<file path="config.mk">
export PLATFORM = asap7
export DESIGN_NAME = alu_arbiter
export DESIGN_NICKNAME = d
export VERILOG_FILES = /design/src/rtl/alu_arb_pkg.sv /design/src/rtl/alu_arb_pick.sv /design/src/rtl/alu_arbiter.sv
export VERILOG_INCLUDE_DIRS = /design/src /design/src/rtl
export SDC_FILE = /design/constraint.sdc
export NUM_CORES = 1
export LEC_CHECK = 0
export BUFFER_PORTS_ARGS = -buffer_cell BUFx4_ASAP7_75t_R
export CAP_MARGIN = 0
export CORE_ASPECT_RATIO = 0.9
export CORE_UTILIZATION = 36
export CORNER = TC
export DETAILED_ROUTE_END_ITERATION = 6
export PLACE_DENSITY_LB_ADDON = 0.08
export SETUP_SLACK_MARGIN = 10.0
export SYNTH_ARGS = -nofsm -noshare
export SYNTH_HDL_FRONTEND = slang
export SYNTH_HIERARCHICAL = 1
export SYNTH_MINIMUM_KEEP_SIZE = 0
export SYNTH_SLANG_ARGS = --single-unit
</file>
<file path="constraint.sdc">
# times in ps, capacitances in fF
create_clock -name clk -period 230 [get_ports clk]
set_input_delay 11.5 -clock clk [delete_from_list [all_inputs] [get_ports clk]]
set_output_delay 11.5 -clock clk [all_outputs]
set_load 1 [all_outputs]
</file>
<file path="src/rtl/Riscv_defs.svh">
// Shared RISC-V ALU operation select codes (ALUSel), included by any block that
// drives or decodes the ALU select field.
`ifndef RISCV_DEFS_SVH
`define RISCV_DEFS_SVH

localparam logic [4:0] ALUNoP  = 5'd0;
localparam logic [4:0] ALUadd  = 5'd1;
localparam logic [4:0] ALUsub  = 5'd2;
localparam logic [4:0] ALUand  = 5'd3;
localparam logic [4:0] ALUor   = 5'd4;
localparam logic [4:0] ALUxor  = 5'd5;
localparam logic [4:0] ALUsll  = 5'd6;
localparam logic [4:0] ALUsrl  = 5'd7;
localparam logic [4:0] ALUsra  = 5'd8;
localparam logic [4:0] ALUslt  = 5'd9;
localparam logic [4:0] ALUsltu = 5'd10;

`endif

</file>
<file path="src/rtl/alu_arb_pkg.sv">
// Shared types for the two-requester ALU arbiter: FSM states, requester ID,
// requester count, and the ALUSel codes pulled in from Riscv_defs.svh.
package alu_arb_pkg;
  `include "Riscv_defs.svh"

  typedef enum logic [1:0] {IDLE, EXEC, RESP} state_t;
  typedef logic req_id_t;
  localparam int NUM_REQ = 2;
endpackage

</file>
<file path="src/rtl/alu_arb_pick.sv">
// Combinational grant picker: request vector + last grant -> one-hot grant.
// ALU_ARB_RR_EN selects round-robin on contention; otherwise requester 0 wins.
module alu_arb_pick
  import alu_arb_pkg::*;
(
  input  logic [NUM_REQ-1:0] req,
  input  req_id_t            last,
  output logic [NUM_REQ-1:0] gnt
);

`ifdef ALU_ARB_RR_EN
  always_comb begin
    gnt = '0;
    if (req[0] && req[1]) gnt = last ? 2'b01 : 2'b10;
    else                  gnt = req;
  end
`else
  logic unused_last;
  assign unused_last = last;

  always_comb begin
    gnt = '0;
    gnt = req[0] ? 2'b01 : req;
  end
`endif

endmodule

</file>
<file path="src/rtl/alu_arbiter.sv">
// Shares one external ALU between two requesters: IDLE grants and latches an op,
// EXEC drives the ALU and captures its result, RESP holds it until consumed.
// Define ALU_ARB_RR_EN for round-robin arbitration (default: fixed priority).
module alu_arbiter
  import alu_arb_pkg::*;
#(
  parameter int XLEN = 32
) (
  input  logic            clk,
  input  logic            rst,
  input  logic            req_valid_0,
  output logic            req_ready_0,
  input  logic [XLEN-1:0] req_a_0,
  input  logic [XLEN-1:0] req_b_0,
  input  logic [4:0]      req_sel_0,
  input  logic            req_valid_1,
  output logic            req_ready_1,
  input  logic [XLEN-1:0] req_a_1,
  input  logic [XLEN-1:0] req_b_1,
  input  logic [4:0]      req_sel_1,
  output logic            rsp_valid_0,
  input  logic            rsp_ready_0,
  output logic [XLEN-1:0] rsp_result_0,
  output logic            rsp_zero_0,
  output logic            rsp_valid_1,
  input  logic            rsp_ready_1,
  output logic [XLEN-1:0] rsp_result_1,
  output logic            rsp_zero_1,
  output logic [XLEN-1:0] alu_a,
  output logic [XLEN-1:0] alu_b,
  output logic [4:0]      alu_sel,
  input  logic [XLEN-1:0] alu_result,
  input  logic            alu_zero
);

  state_t              state, state_nxt;
  req_id_t             gnt_id, last_gnt;
  logic [NUM_REQ-1:0]  req_vec, gnt;
  logic [XLEN-1:0]     a_q, b_q, res_q;
  logic [4:0]          sel_q;
  logic                zero_q;
  logic                accept, rsp_hs, resp_0, resp_1;

`ifdef ALU_ARB_RR_EN
  req_id_t last_q;
  always_ff @(posedge clk) begin
    if (rst)         last_q <= 1'b1;
    else if (accept) last_q <= req_id_t'(gnt[1]);
  end
  assign last_gnt = last_q;
`else
  assign last_gnt = 1'b1;
`endif

  assign req_vec = {req_valid_1, req_valid_0};

  alu_arb_pick u_pick (
    .req  (req_vec),
    .last (last_gnt),
    .gnt  (gnt)
  );

  // Ready is only offered in IDLE and never while reset is asserted.
  assign accept      = (state == IDLE) && !rst && (|gnt);
  assign req_ready_0 = accept && gnt[0];
  assign req_ready_1 = accept && gnt[1];

  // Only the granted requester's rsp_ready can complete the response.
  assign rsp_hs = gnt_id ? rsp_ready_1 : rsp_ready_0;

  always_ff @(posedge clk) begin
    if (rst) state <= IDLE;
    else     state <= state_nxt;
  end

  always_comb begin
    state_nxt = state;
    case (state)
      IDLE:    if (|gnt) state_nxt = EXEC;
      EXEC:    state_nxt = RESP;
      RESP:    if (rsp_hs) state_nxt = IDLE;
      default: state_nxt = IDLE;
    endcase
  end

  always_ff @(posedge clk) begin
    if (rst) begin
      a_q    <= '0;
      b_q    <= '0;
      sel_q  <= ALUNoP;
      gnt_id <= 1'b0;
      res_q  <= '0;
      zero_q <= 1'b0;
    end else begin
      if (accept) begin
        a_q    <= gnt[1] ? req_a_1   : req_a_0;
        b_q    <= gnt[1] ? req_b_1   : req_b_0;
        sel_q  <= gnt[1] ? req_sel_1 : req_sel_0;
        gnt_id <= req_id_t'(gnt[1]);
      end
      if (state == EXEC) begin
        res_q  <= alu_result;
        zero_q <= alu_zero;
      end
    end
  end

  assign alu_a   = (state == EXEC) ? a_q   : '0;
  assign alu_b   = (state == EXEC) ? b_q   : '0;
  assign alu_sel = (state == EXEC) ? sel_q : ALUNoP;

  assign resp_0 = (state == RESP) && !rst && (gnt_id == 1'b0);
  assign resp_1 = (state == RESP) && !rst && (gnt_id == 1'b1);

  assign rsp_valid_0  = resp_0;
  assign rsp_result_0 = resp_0 ? res_q : '0;
  assign rsp_zero_0   = resp_0 && zero_q;
  assign rsp_valid_1  = resp_1;
  assign rsp_result_1 = resp_1 ? res_q : '0;
  assign rsp_zero_1   = resp_1 && zero_q;

endmodule

</file>
==> out/metrics.csv, run 1 <==
stage,metric,value,unit
clock_network,Root Buffer,BUFx4,
placed_design,Port Buf Inserts,315,
critical_path,critical path launch point,state[0],
worst_hold_path,Hold/Removal Path Class,in -> reg,
placed_design,dpl cell area,118.7,sq um
die,chip width,18.29,microns
routing,DRT iter0 DRCs,155,
clock_network,Clock transition at path regs,33,ps
grt,Top Usage Layer GRT,M2,
clock_network,CTS buffer count,9,
routing,vias per cell,6.361,
power,Comb power frac,35.8,%
grt,grt total ovfl,0,
finish,fin nets,1404,
critical_path,reg2reg end,a_q[21],
logic_synthesis,Yosys Warn Count,33,
clock_network,CTS tree,built,
clock_network,htree depth,3,
logic_synthesis,most frequent cell after synthesis,NOR2x1,
routing,Post-Route WL,2956,microns
logic_synthesis,syn_area_per_cell,0.1286,sq um
power,Clk pwr share,20.1,%
routing,drt wl/cell,2.206,microns
finish,Fillers,1097,
power,switching power,0.4795,mW
sta,PnR worst setup slack,-66.16,ps
sta,Fmax achieved,3.377,GHz
finish,P&R area growth vs syn,83.13,%
critical_path,Reg2Reg Depth,8,
sta,final hold vios,0,
routing,DRC viols,0,
power,Int Pwr,1.039,mW
run_status,failing checks,setup timing,
finish,Diodes inserted,0,
critical_path,crit path DAT,285,ps
critical_path,Critical Path RT,219,ps
power,P_leak,176.5,nW
finish,Final Cell Area,157.5,sq um
routing,post-route ant nets,0,
die,die area,304.8,sq um
critical_path,CP Launch Type,flop,
logic_synthesis,top cell type's share of synthesized area,35.60,%
grt,routing usage on M2,24.61,%
logic_synthesis,unique cell type count in the Yosys netlist,24,
sta,Final Max Tran Viols,0,
sta,setup violators final,217,
die,IO Count,316,
clock_network,CTS max path bufs,2,
grt,largest net degree at the start of global routing,49,
clock_network,clk sinks,105,
logic_synthesis,"top cells by area, synth","DFFHQNx1 36%, AOI211x1 14%, OA211x2 14%, NOR2x1 14%, NAND2x1 11%",
power,Cell Pwr Density,9640,nW/um^2
logic_synthesis,Yosys top cell by area,DFFHQNx1,
sta,Slew @ Worst Pin,223.3,ps
placed_design,Cells after DPL,1050,
die,die height,16.66,microns
critical_path,critical path class,reg -> out,
logic_synthesis,Synth Instances,669,
critical_path,FF-to-FF setup slack,-54,ps
critical_path,FF-to-FF Start,state[1],
finish,share of layout cells above drive strength 1,66.72,%
logic_synthesis,Post-synth top cells,"135 x NOR2x1, 105 x DFFHQNx1, 104 x NAND2x1",
finish,Non-Filler Instances,1340,
logic_synthesis,synthesized area,86.01,sq um
grt,Global Route Usage Sum,11.60,%
logic_synthesis,Main synth FF type,DFFHQNx1,
grt,vias in the first global route,8687,
run,Max-Cap Viols,0,
run_status,status,"finished, violations left",
grt,M4 Use GR,4.550,%
grt,first-pass GRT wire length,4521,microns
logic_synthesis,register area share after synthesis,35.60,%
sta,RSZ-0062 raised after global routing,yes,
grt,M3 track demand over resource,23.35,%
die,Initial Utilization,36.29,%
routing,drt first pass iters,3,
die,standard-cell rows,54,
power,Flop pwr share,44.1,%
clock_network,worst skew pair latency,67,ps
power,switching fraction of total power,31.58,%
sta,Final min period,296.2,ps
sta,Rel. slew slack,30.22,%
power,Pwr Total,1.518,mW
logic_synthesis,Seq cells post-synth,105,
logic_synthesis,"Async S/R FF share, synth",0,%
sta,setup TNS,-10083,ps
placed_design,DP HPWL,1754,microns
critical_path,crit-path max FO,7,
critical_path,CP endpoint kind,output pin,
sta,skew final,4.024,ps
routing,routed vias,8524,
die,Core Box Area,237.0,sq um
placed_design,GPL Wtd Cong,0.5507,
critical_path,end point of the critical path,rsp_result_0[30],
power,Max IR drop VDD,4.711,mV
sta,Final Cycle Share,128.8,%
==> registers in the layout, summed over array words and instances, names as in the netlist <==
name / flops
a_q: 32
state: 2
b_q: 32
sel_q: 5
gnt_id: 1
zero_q: 1
res_q: 32
==> timing repair <==
item                       CTS  global route
hold endpoints to repair   105             2
resized for setup          337            55
cloned                      37             4
setup endpoints to repair  228           242
hold buffers               207             2
pin swaps                    6             9
setup buffers               24             3
==> placed cells by master, fill, tap and decap left out, types with 9 or more instances in the layout <==
cell      Yosys  final
OA211x2     102    102
BUFx2        51    209
BUFx4f        1     40
BUFx3         2     20
NAND2x2       0      9
DFFHQNx1    105    105
AOI211x1     69     69
NOR2x2        0     71
NAND2x1     104     95
INVx1        74     71
BUFx6f        8     91
NOR2x1      135     64
BUFx12f       2     23
BUFx4         0    213
BUFx16f       0      9
==> metrics by stage <==
step	setup WS (ps)	hold WS (ps)	util [%]
after floorplan	0.4798	30.90	-
after global placement	-15.41	54.81	50.08
after detailed placement	-21.37	54.87	50.08
after CTS	-65.73	1.433	65.49
after global routing	-75.52	0.08528	66.46
final	-66.16	3.895	66.46
==> routing by layer <==
| metal | wire [microns] | vias up |
|---|---|---|
| M7 | 0 | - |
| M6 | 0 | 0 |
| M5 | 162 | 0 |
| M4 | 293 | 181 |
| M3 | 1407 | 586 |
| M2 | 1092 | 4418 |
| M1 | - | 3339 |
==> power by group through the flow <==
stage               registers, mW  logic (mW)  clock network, mW
floorplan                   0.674       0.206                  0
global placement            0.679       0.322                  0
detailed placement          0.680       0.325                  0
CTS                         0.668       0.527              0.310
global route                0.673       0.564              0.326
finish                      0.670       0.543              0.305
==> cells by family after synthesis <==
group	Yosys count	share of synthesized area [%]
buf+inv	141	10.73
compound gates	175	28.38
simple gates	247	25.24
flops	105	35.60
other cells	1	0.05086
==> worst min path at each step <==
| stage | startpoint | cells past startpoint | endpoint |
|---|---|---|---|
| 2_1_floorplan | alu_result[0] | 1 | res_q[0] |
| 3_3_place_gp | alu_result[4] | 2 | res_q[4] |
| 3_5_place_dp | alu_result[10] | 2 | res_q[10] |
| 4_1_cts | req_a_0[21] | 5 | a_q[21] |
| 5_1_grt | req_b_0[7] | 5 | b_q[7] |
| 6_report | req_a_0[9] | 5 | a_q[9] |
==> cell type report <==
class | instances | area (sq um) | area share (%)
Multi-Input combinational cell | 422 | 50.97 | 32.36
Clock buffer | 10 | 1.123 | 0.7128
Timing Repair Buffer | 599 | 65.71 | 41.72
Inverter | 77 | 3.616 | 2.296
Sequential cell | 105 | 30.62 | 19.44
Timing Repair inverter | 13 | 1.516 | 0.9627
Tap cell | 108 | 3.149 | 1.999
Clock inverter | 6 | 0.8019 | 0.5091
==> critical path, stage by stage (launching register included) <==
cell      delay (ps)
DFFHQNx1          62
INVx2             17
OR4x2             61
BUFx3             37
NOR2x1            16
BUFx4f            20
(Power assumes the default switching activity.)
==> run 2: changes to the inputs <==
SETUP_SLACK_MARGIN = 20.0   (was 10.0)
==> out/metrics.csv, run 2 (same netlist as run 1, synthesis figures left out) <==
stage,metric,value,unit,change
run_status,status,"finished, violations left",,
run_status,failing checks,setup timing,,
finish,fin nets,1364,,-2.8%
placed_design,Port Buf Inserts,315,,unchanged
grt,first-pass GRT wire length,4004,microns,-11%
routing,DRT iter0 DRCs,137,,-12%
die,standard-cell rows,54,,unchanged
grt,vias in the first global route,8337,,-4.0%
routing,DRC viols,0,,unchanged
sta,RSZ-0062 raised after global routing,yes,,
clock_network,Clock transition at path regs,36,ps,+2 ps
finish,share of layout cells above drive strength 1,58.56,%,-8.2 points
clock_network,Root Buffer,BUFx4,,
finish,"commonest non-fill, non-tap cell in the layout",BUFx4,,
power,switching fraction of total power,29.72,%,-1.9 points
placed_design,dpl cell area,119.0,sq um,+0.27%
finish,Final Cell Area,139.8,sq um,-11%
placed_design,Cells after DPL,1055,,+0.48%
grt,grt total ovfl,0,,unchanged
finish,most frequent cells in the layout,"323 x BUFx4, 216 x BUFx2, 135 x NOR2x1",,
die,Initial Utilization,36.29,%,unchanged
power,Cell Pwr Density,10140,nW/um^2,+5.2%
routing,drt wl/cell,1.969,microns,-11%
finish,Diodes inserted,0,,unchanged
worst_hold_path,Hold/Removal Path Class,in -> reg,,
grt,largest net degree at the start of global routing,70,,+43%
critical_path,crit-path max FO,17,,+10
power,Pwr Total,1.418,mW,-6.6%
sta,skew final,4.312,ps,+0.2877 ps
clock_network,CTS max path bufs,2,,unchanged
critical_path,Critical Path RT,219,ps,about the same
critical_path,CP endpoint kind,output pin,,
routing,vias per cell,6.180,,-2.8%
routing,routed vias,8034,,-5.7%
die,die height,16.66,microns,unchanged
clock_network,clk sinks,105,,unchanged
finish,P&R area growth vs syn,62.59,%,
sta,Final min period,295.8,ps,-0.3688 ps
run,Max-Cap Viols,0,,unchanged
routing,drt first pass iters,3,,unchanged
critical_path,critical path class,reg -> out,,
sta,PnR worst setup slack,-65.79,ps,+0.3688 ps
sta,Final Cycle Share,128.6,%,-0.16 points
power,switching power,0.4214,mW,-12%
power,Int Pwr,0.9966,mW,-4.1%
sta,setup TNS,-8684,ps,+1399 ps
critical_path,sequence of cells on the critical path,"INVx2, NAND2x1, BUFx6f, BUFx12f, NOR2x1, BUFx4",,
power,Clk pwr share,25.0,%,+4.9 points
power,P_leak,137.7,nW,-22%
die,Core Box Area,237.0,sq um,unchanged
die,chip width,18.29,microns,unchanged
routing,Post-Route WL,2560,microns,-13%
die,die area,304.8,sq um,unchanged
power,Comb power frac,28.8,%,-7.0 points
placed_design,DP HPWL,1781,microns,+1.5%
placed_design,GPL Wtd Cong,0.5530,,+0.42%
grt,Global Route Usage Sum,9.988,%,-1.6 points
sta,Fmax achieved,3.381,GHz,+0.12%
sta,Rel. slew slack,61.67,%,+31 points
sta,final hold vios,0,,unchanged
routing,post-route ant nets,0,,unchanged
sta,Final Max Tran Viols,0,,unchanged
critical_path,slowest CP cell,DFFHQNx1,,
sta,Slew @ Worst Pin,122.6,ps,-100.7 ps
die,IO Count,316,,unchanged
clock_network,worst skew pair latency,67,ps,about the same
critical_path,delay of the slowest cell on the worst path,66,ps,+4 ps
finish,Post-Route Utilization,59.01,%,-7.5 points
power,Max IR drop VDD,4.953,mV,+5.1%
critical_path,crit path DAT,284,ps,about the same
clock_network,CTS tree,built,,
power,Flop pwr share,46.3,%,+2.2 points
finish,largest registers,"a_q x32, b_q x32, res_q x32",,
finish,Non-Filler Instances,1300,,-3.0%
sta,setup violators final,212,,-2.3%
critical_path,CP Launch Type,flop,,
clock_network,CTS buffer count,9,,unchanged
clock_network,htree depth,3,,unchanged
[run 2: cell types whose count changed in the layout (fill, tap and decap cells not counted), sizes merged]
cell and delta:
BUF -29, INV -14, CKINVDC +3
[run 2: power by group through the flow]
stage,clock [mW],sequential (mW),combinational [mW]
global placement,0,0.679,0.324
finish,0.354,0.656,0.408
detailed placement,0,0.679,0.326
CTS,0.363,0.656,0.398
global route,0.376,0.659,0.428
floorplan,0,0.674,0.207
[run 2: path summary, 6_finish.rpt]
kind	from	to	slack, ps	cells after the start
worst max-delay path	state[0]	alu_a[1]	-66	6
worst max register to register	state[0]	a_q[6]	-17	7
worst min-delay path	rst	a_q[8]	3	3
worst min register to register	a_q[3]	a_q[3]	59	1
[run 2: stage by stage]
stage                     worst slack [ps]  hold slack (ps)
after detailed placement            -4.125            55.01
final                               -65.79            3.373
after global placement              -1.199            54.83
after global routing                -80.53          -0.6097
after CTS                           -65.27           0.2917
after floorplan                     0.4798            30.90
[run 2: area by class of cell]
type | count | area [sq um]
Fill cell | 1206 | 97.15
Timing Repair Buffer | 569 | 53.19
Multi-Input combinational cell | 422 | 46.12
Sequential cell | 105 | 30.62
Inverter | 77 | 3.543
Tap cell | 108 | 3.149
Clock buffer | 11 | 1.560
Clock inverter | 5 | 1.414
Timing Repair inverter | 3 | 0.2479
[run 2: critical path, delay by kind of cell, from the launching register on]
| family | cells | cell delay [ps] |
|---|---|---|
| AND/OR/NAND/NOR | 2 | 47 |
| buffers and inverters | 4 | 97 |
| flip-flops | 1 | 66 |
[run 2: timing repair]
item / in CTS / in global routing
hold buffers: 208 / 8
pin swaps: 1 / 1
hold endpoints to repair: 104 / 6
endpoints found under the setup margin: 239 / 241
setup buffers: 4 / 4
gates cloned: 3 / 2
gates resized for setup: 12 / 5
[run 2: layer usage]
metal / global-route usage [%] / routed length, microns / vias to the layer above
M1: - / - / 3259
M2: 20.51 / 954 / 4134
M3: 19.90 / 1191 / 468
M4: 4.626 / 258 / 173
M5: 3.823 / 155 / 0
M6: 0 / 0 / 0
M7: 0 / 0 / -
==> run 3: changes to the inputs <==
--- a/config.mk
+++ b/config.mk
@@ -11,3 +11,3 @@
 export CORE_ASPECT_RATIO = 0.9
-export CORE_UTILIZATION = 36
+export CORE_UTILIZATION = 30
 export CORNER = TC
--- a/constraint.sdc
+++ b/constraint.sdc
@@ -4,2 +4,2 @@
 set_output_delay 11.5 -clock clk [all_outputs]
-set_load 1 [all_outputs]
+set_load 5 [all_outputs]
==> out/metrics.csv, run 3 (same netlist as run 1, synthesis figures left out) <==
stage,metric,value,unit,change
run_status,status,"finished, violations left",,
run_status,failing checks,setup timing,,
finish,share of layout cells above drive strength 1,73.99,%,+15 points
clock_network,htree depth,3,,unchanged
worst_hold_path,Hold Path Sink,b_q[20],,
routing,DRC viols,0,,unchanged
die,Core Box Area,283.9,sq um,+20%
grt,first-pass GRT wire length,4239,microns,+5.9%
critical_path,slowest CP cell,OR4x2,,
critical_path,delay of the slowest cell on the worst path,68,ps,+2 ps
grt,Global Route Usage Sum,9.302,%,-0.69 points
finish,Diodes inserted,0,,unchanged
power,Max IR drop VDD,4.230,mV,-15%
run,Max-Cap Viols,0,,unchanged
clock_network,Root Buffer,BUFx4,,
placed_design,GPL Wtd Cong,0.5310,,-4.0%
sta,Rel. slew slack,48.91,%,-13 points
power,switching power,0.5142,mW,+22%
routing,M3 Routed Length,1293,microns,+8.6%
sta,RSZ-0062 raised after global routing,yes,,
power,Int Pwr,1.069,mW,+7.3%
sta,setup violators final,242,,+14%
sta,PnR worst setup slack,-80.86,ps,-15.07 ps
grt,largest net degree at the start of global routing,63,,-10%
grt,vias in the first global route,8367,,+0.36%
die,standard-cell rows,59,,+9.3%
routing,routed vias,8618,,+7.3%
clock_network,clk sinks,105,,unchanged
power,P_leak,197.1,nW,+43%
power,Flop pwr share,43.0,%,-3.3 points
finish,P&R area growth vs syn,98.07,%,
sta,setup TNS,-13158,ps,-4474 ps
routing,wl on M2,1050,microns,+10%
worst_hold_path,Hold Crit Start,req_b_1[20],,
critical_path,Reg2Reg Depth,11,,+4
routing,DRT iter0 DRCs,146,,+6.6%
clock_network,CTS buffer count,9,,unchanged
critical_path,critical path class,reg -> out,,
critical_path,CP bufs+invs,3,,-1
die,IO Count,316,,unchanged
sta,Slew @ Worst Pin,163.5,ps,+40.84 ps
finish,"commonest non-fill, non-tap cell in the layout",BUFx2,,
finish,largest registers,"a_q x32, b_q x32, res_q x32",,
finish,most frequent cells in the layout,"268 x BUFx2, 185 x BUFx4, 185 x BUFx6f",,
clock_network,Clock transition at path regs,35,ps,about the same
sta,Final Max Tran Viols,0,,unchanged
placed_design,DP HPWL,1889,microns,+6.1%
die,die height,18.06,microns,+8.4%
die,chip width,19.85,microns,+8.5%
finish,fin nets,1487,,+9.0%
routing,M4 wire len,309,microns,+20%
clock_network,CTS max path bufs,2,,unchanged
critical_path,Critical Path RT,219,ps,about the same
critical_path,FF-to-FF Start,state[1],,
die,Initial Utilization,30.30,%,-6.0 points
finish,Seq. cell area,30.62,sq um,unchanged
routing,post-route ant nets,0,,unchanged
placed_design,Port Buf Inserts,315,,unchanged
grt,grt total ovfl,0,,unchanged
sta,skew final,4.823,ps,+0.5118 ps
power,Cell Pwr Density,9296,nW/um^2,-8.3%
routing,drt first pass iters,4,,+1
power,Clk pwr share,20.1,%,-4.9 points
finish,multi-input logic area,54.86,sq um,+19%
critical_path,CP endpoint kind,output pin,,
power,switching fraction of total power,32.47,%,+2.8 points
finish,Fillers,1367,,+13%
sta,Fmax achieved,3.217,GHz,-4.8%
clock_network,CTS tree,built,,
routing,Post-Route WL,2806,microns,+9.6%
power,Comb power frac,37.0,%,+8.2 points
routing,vias per cell,6.014,,-2.7%
critical_path,CP Launch Type,flop,,
critical_path,FF-to-FF setup slack,-57,ps,-40 ps
critical_path,crit path DAT,299,ps,+15 ps
sta,final hold vios,0,,unchanged
critical_path,CP top delay family,simple AND/OR/NAND/NOR gates,,
critical_path,crit-path max FO,8,,-9
placed_design,pre-CTS setup slack,-2.935,ps,+1.190 ps
sta,Final min period,310.9,ps,+15.07 ps
routing,drt wl/cell,1.958,microns,-0.56%
clock_network,worst skew pair latency,69,ps,+2 ps
critical_path,reg2reg end,res_q[7],,
worst_hold_path,WHS Path Cells,5,,+2
sta,Final Cycle Share,135.2,%,+6.6 points
die,die area,358.5,sq um,+18%
critical_path,sequence of cells on the critical path,"BUFx3, OR4x2, BUFx12f, NOR2x2, BUFx6f",,
worst_hold_path,Hold/Removal Path Class,in -> reg,,
run 3: cell types whose count changed in the layout (fill, tap and decap cells not counted), moves of 17 or more:
cell	previous run	this run
NAND2x1	104	87
BUFx4	323	185
BUFx12f	1	27
NAND2x2	0	17
BUFx2	216	268
BUFx6f	13	185
NOR2x2	0	131
NOR2x1	135	4
run 3: routing by layer:
metal | global-route usage [%] | vias to the layer above | share of wire (%)
M6 | 0 | 0 | 0
M1 | - | 3505 | -
M7 | 0 | - | 0
M3 | 17.78 | 483 | 46
M5 | 2.780 | 0 | 5.4
M4 | 4.877 | 176 | 11
M2 | 20.26 | 4454 | 37
run 3: layout make-up:
cell class / instances / area share (%)
Tap cell: 118 / 2.020
Multi-Input combinational cell: 422 / 32.21
Clock inverter: 5 / 0.5563
Sequential cell: 105 / 17.97
Timing Repair Buffer: 695 / 44.40
Inverter: 77 / 2.114
Clock buffer: 11 / 0.7275
run 3: through the flow:
stage	hold WS, ps	power, mW	instances	cell area [sq um]	utilization, %
global route	-0.3994	1.634	1433	170.4	60.01
finish	2.743	1.584	1433	170.4	60.01
global placement	54.79	1.093	1089	129.7	45.70
detailed placement	54.96	1.094	1089	129.7	45.70
CTS	-13.84	1.558	1368	163.6	57.63
floorplan	30.90	0.9524	668	94.78	-
run 3: timing repair:
| action | CTS | global route |
|---|---|---|
| gates cloned | 10 | 2 |
| setup buffers | 24 | 24 |
| setup endpoints to repair | 241 | 242 |
| hold endpoints to repair | 104 | 35 |
| pin swaps | 19 | 8 |
| resized for setup | 381 | 34 |
| hold buffers | 229 | 39 |
run 3: worst max path at each step:
stage | end | depth (start not counted) | startpoint
finish | rsp_result_0[10] | 5 | state[1]
CTS | rsp_result_0[10] | 5 | state[0]
floorplan | a_q[10] | 6 | state[1]
global route | rsp_result_0[10] | 5 | state[1]
detailed placement | b_q[24] | 6 | state[1]
global placement | b_q[24] | 6 | state[1]
run 3: power by group through the flow:
stage | combinational [mW] | sequential (mW) | clock, mW
2_1_floorplan | 0.256 | 0.696 | 0
3_3_place_gp | 0.391 | 0.702 | 0
3_5_place_dp | 0.393 | 0.701 | 0
4_1_cts | 0.553 | 0.679 | 0.326
5_1_grt | 0.610 | 0.684 | 0.340
6_report | 0.585 | 0.680 | 0.318
run 3: worst reg2reg max path, delay by kind of cell (launching register included):
kind                   cells  stage delay [ps]
DFF                        1               60
AOI/OAI and AO/OA          1               29
buffers and inverters      8              160
and+or+nand+nor            2               28
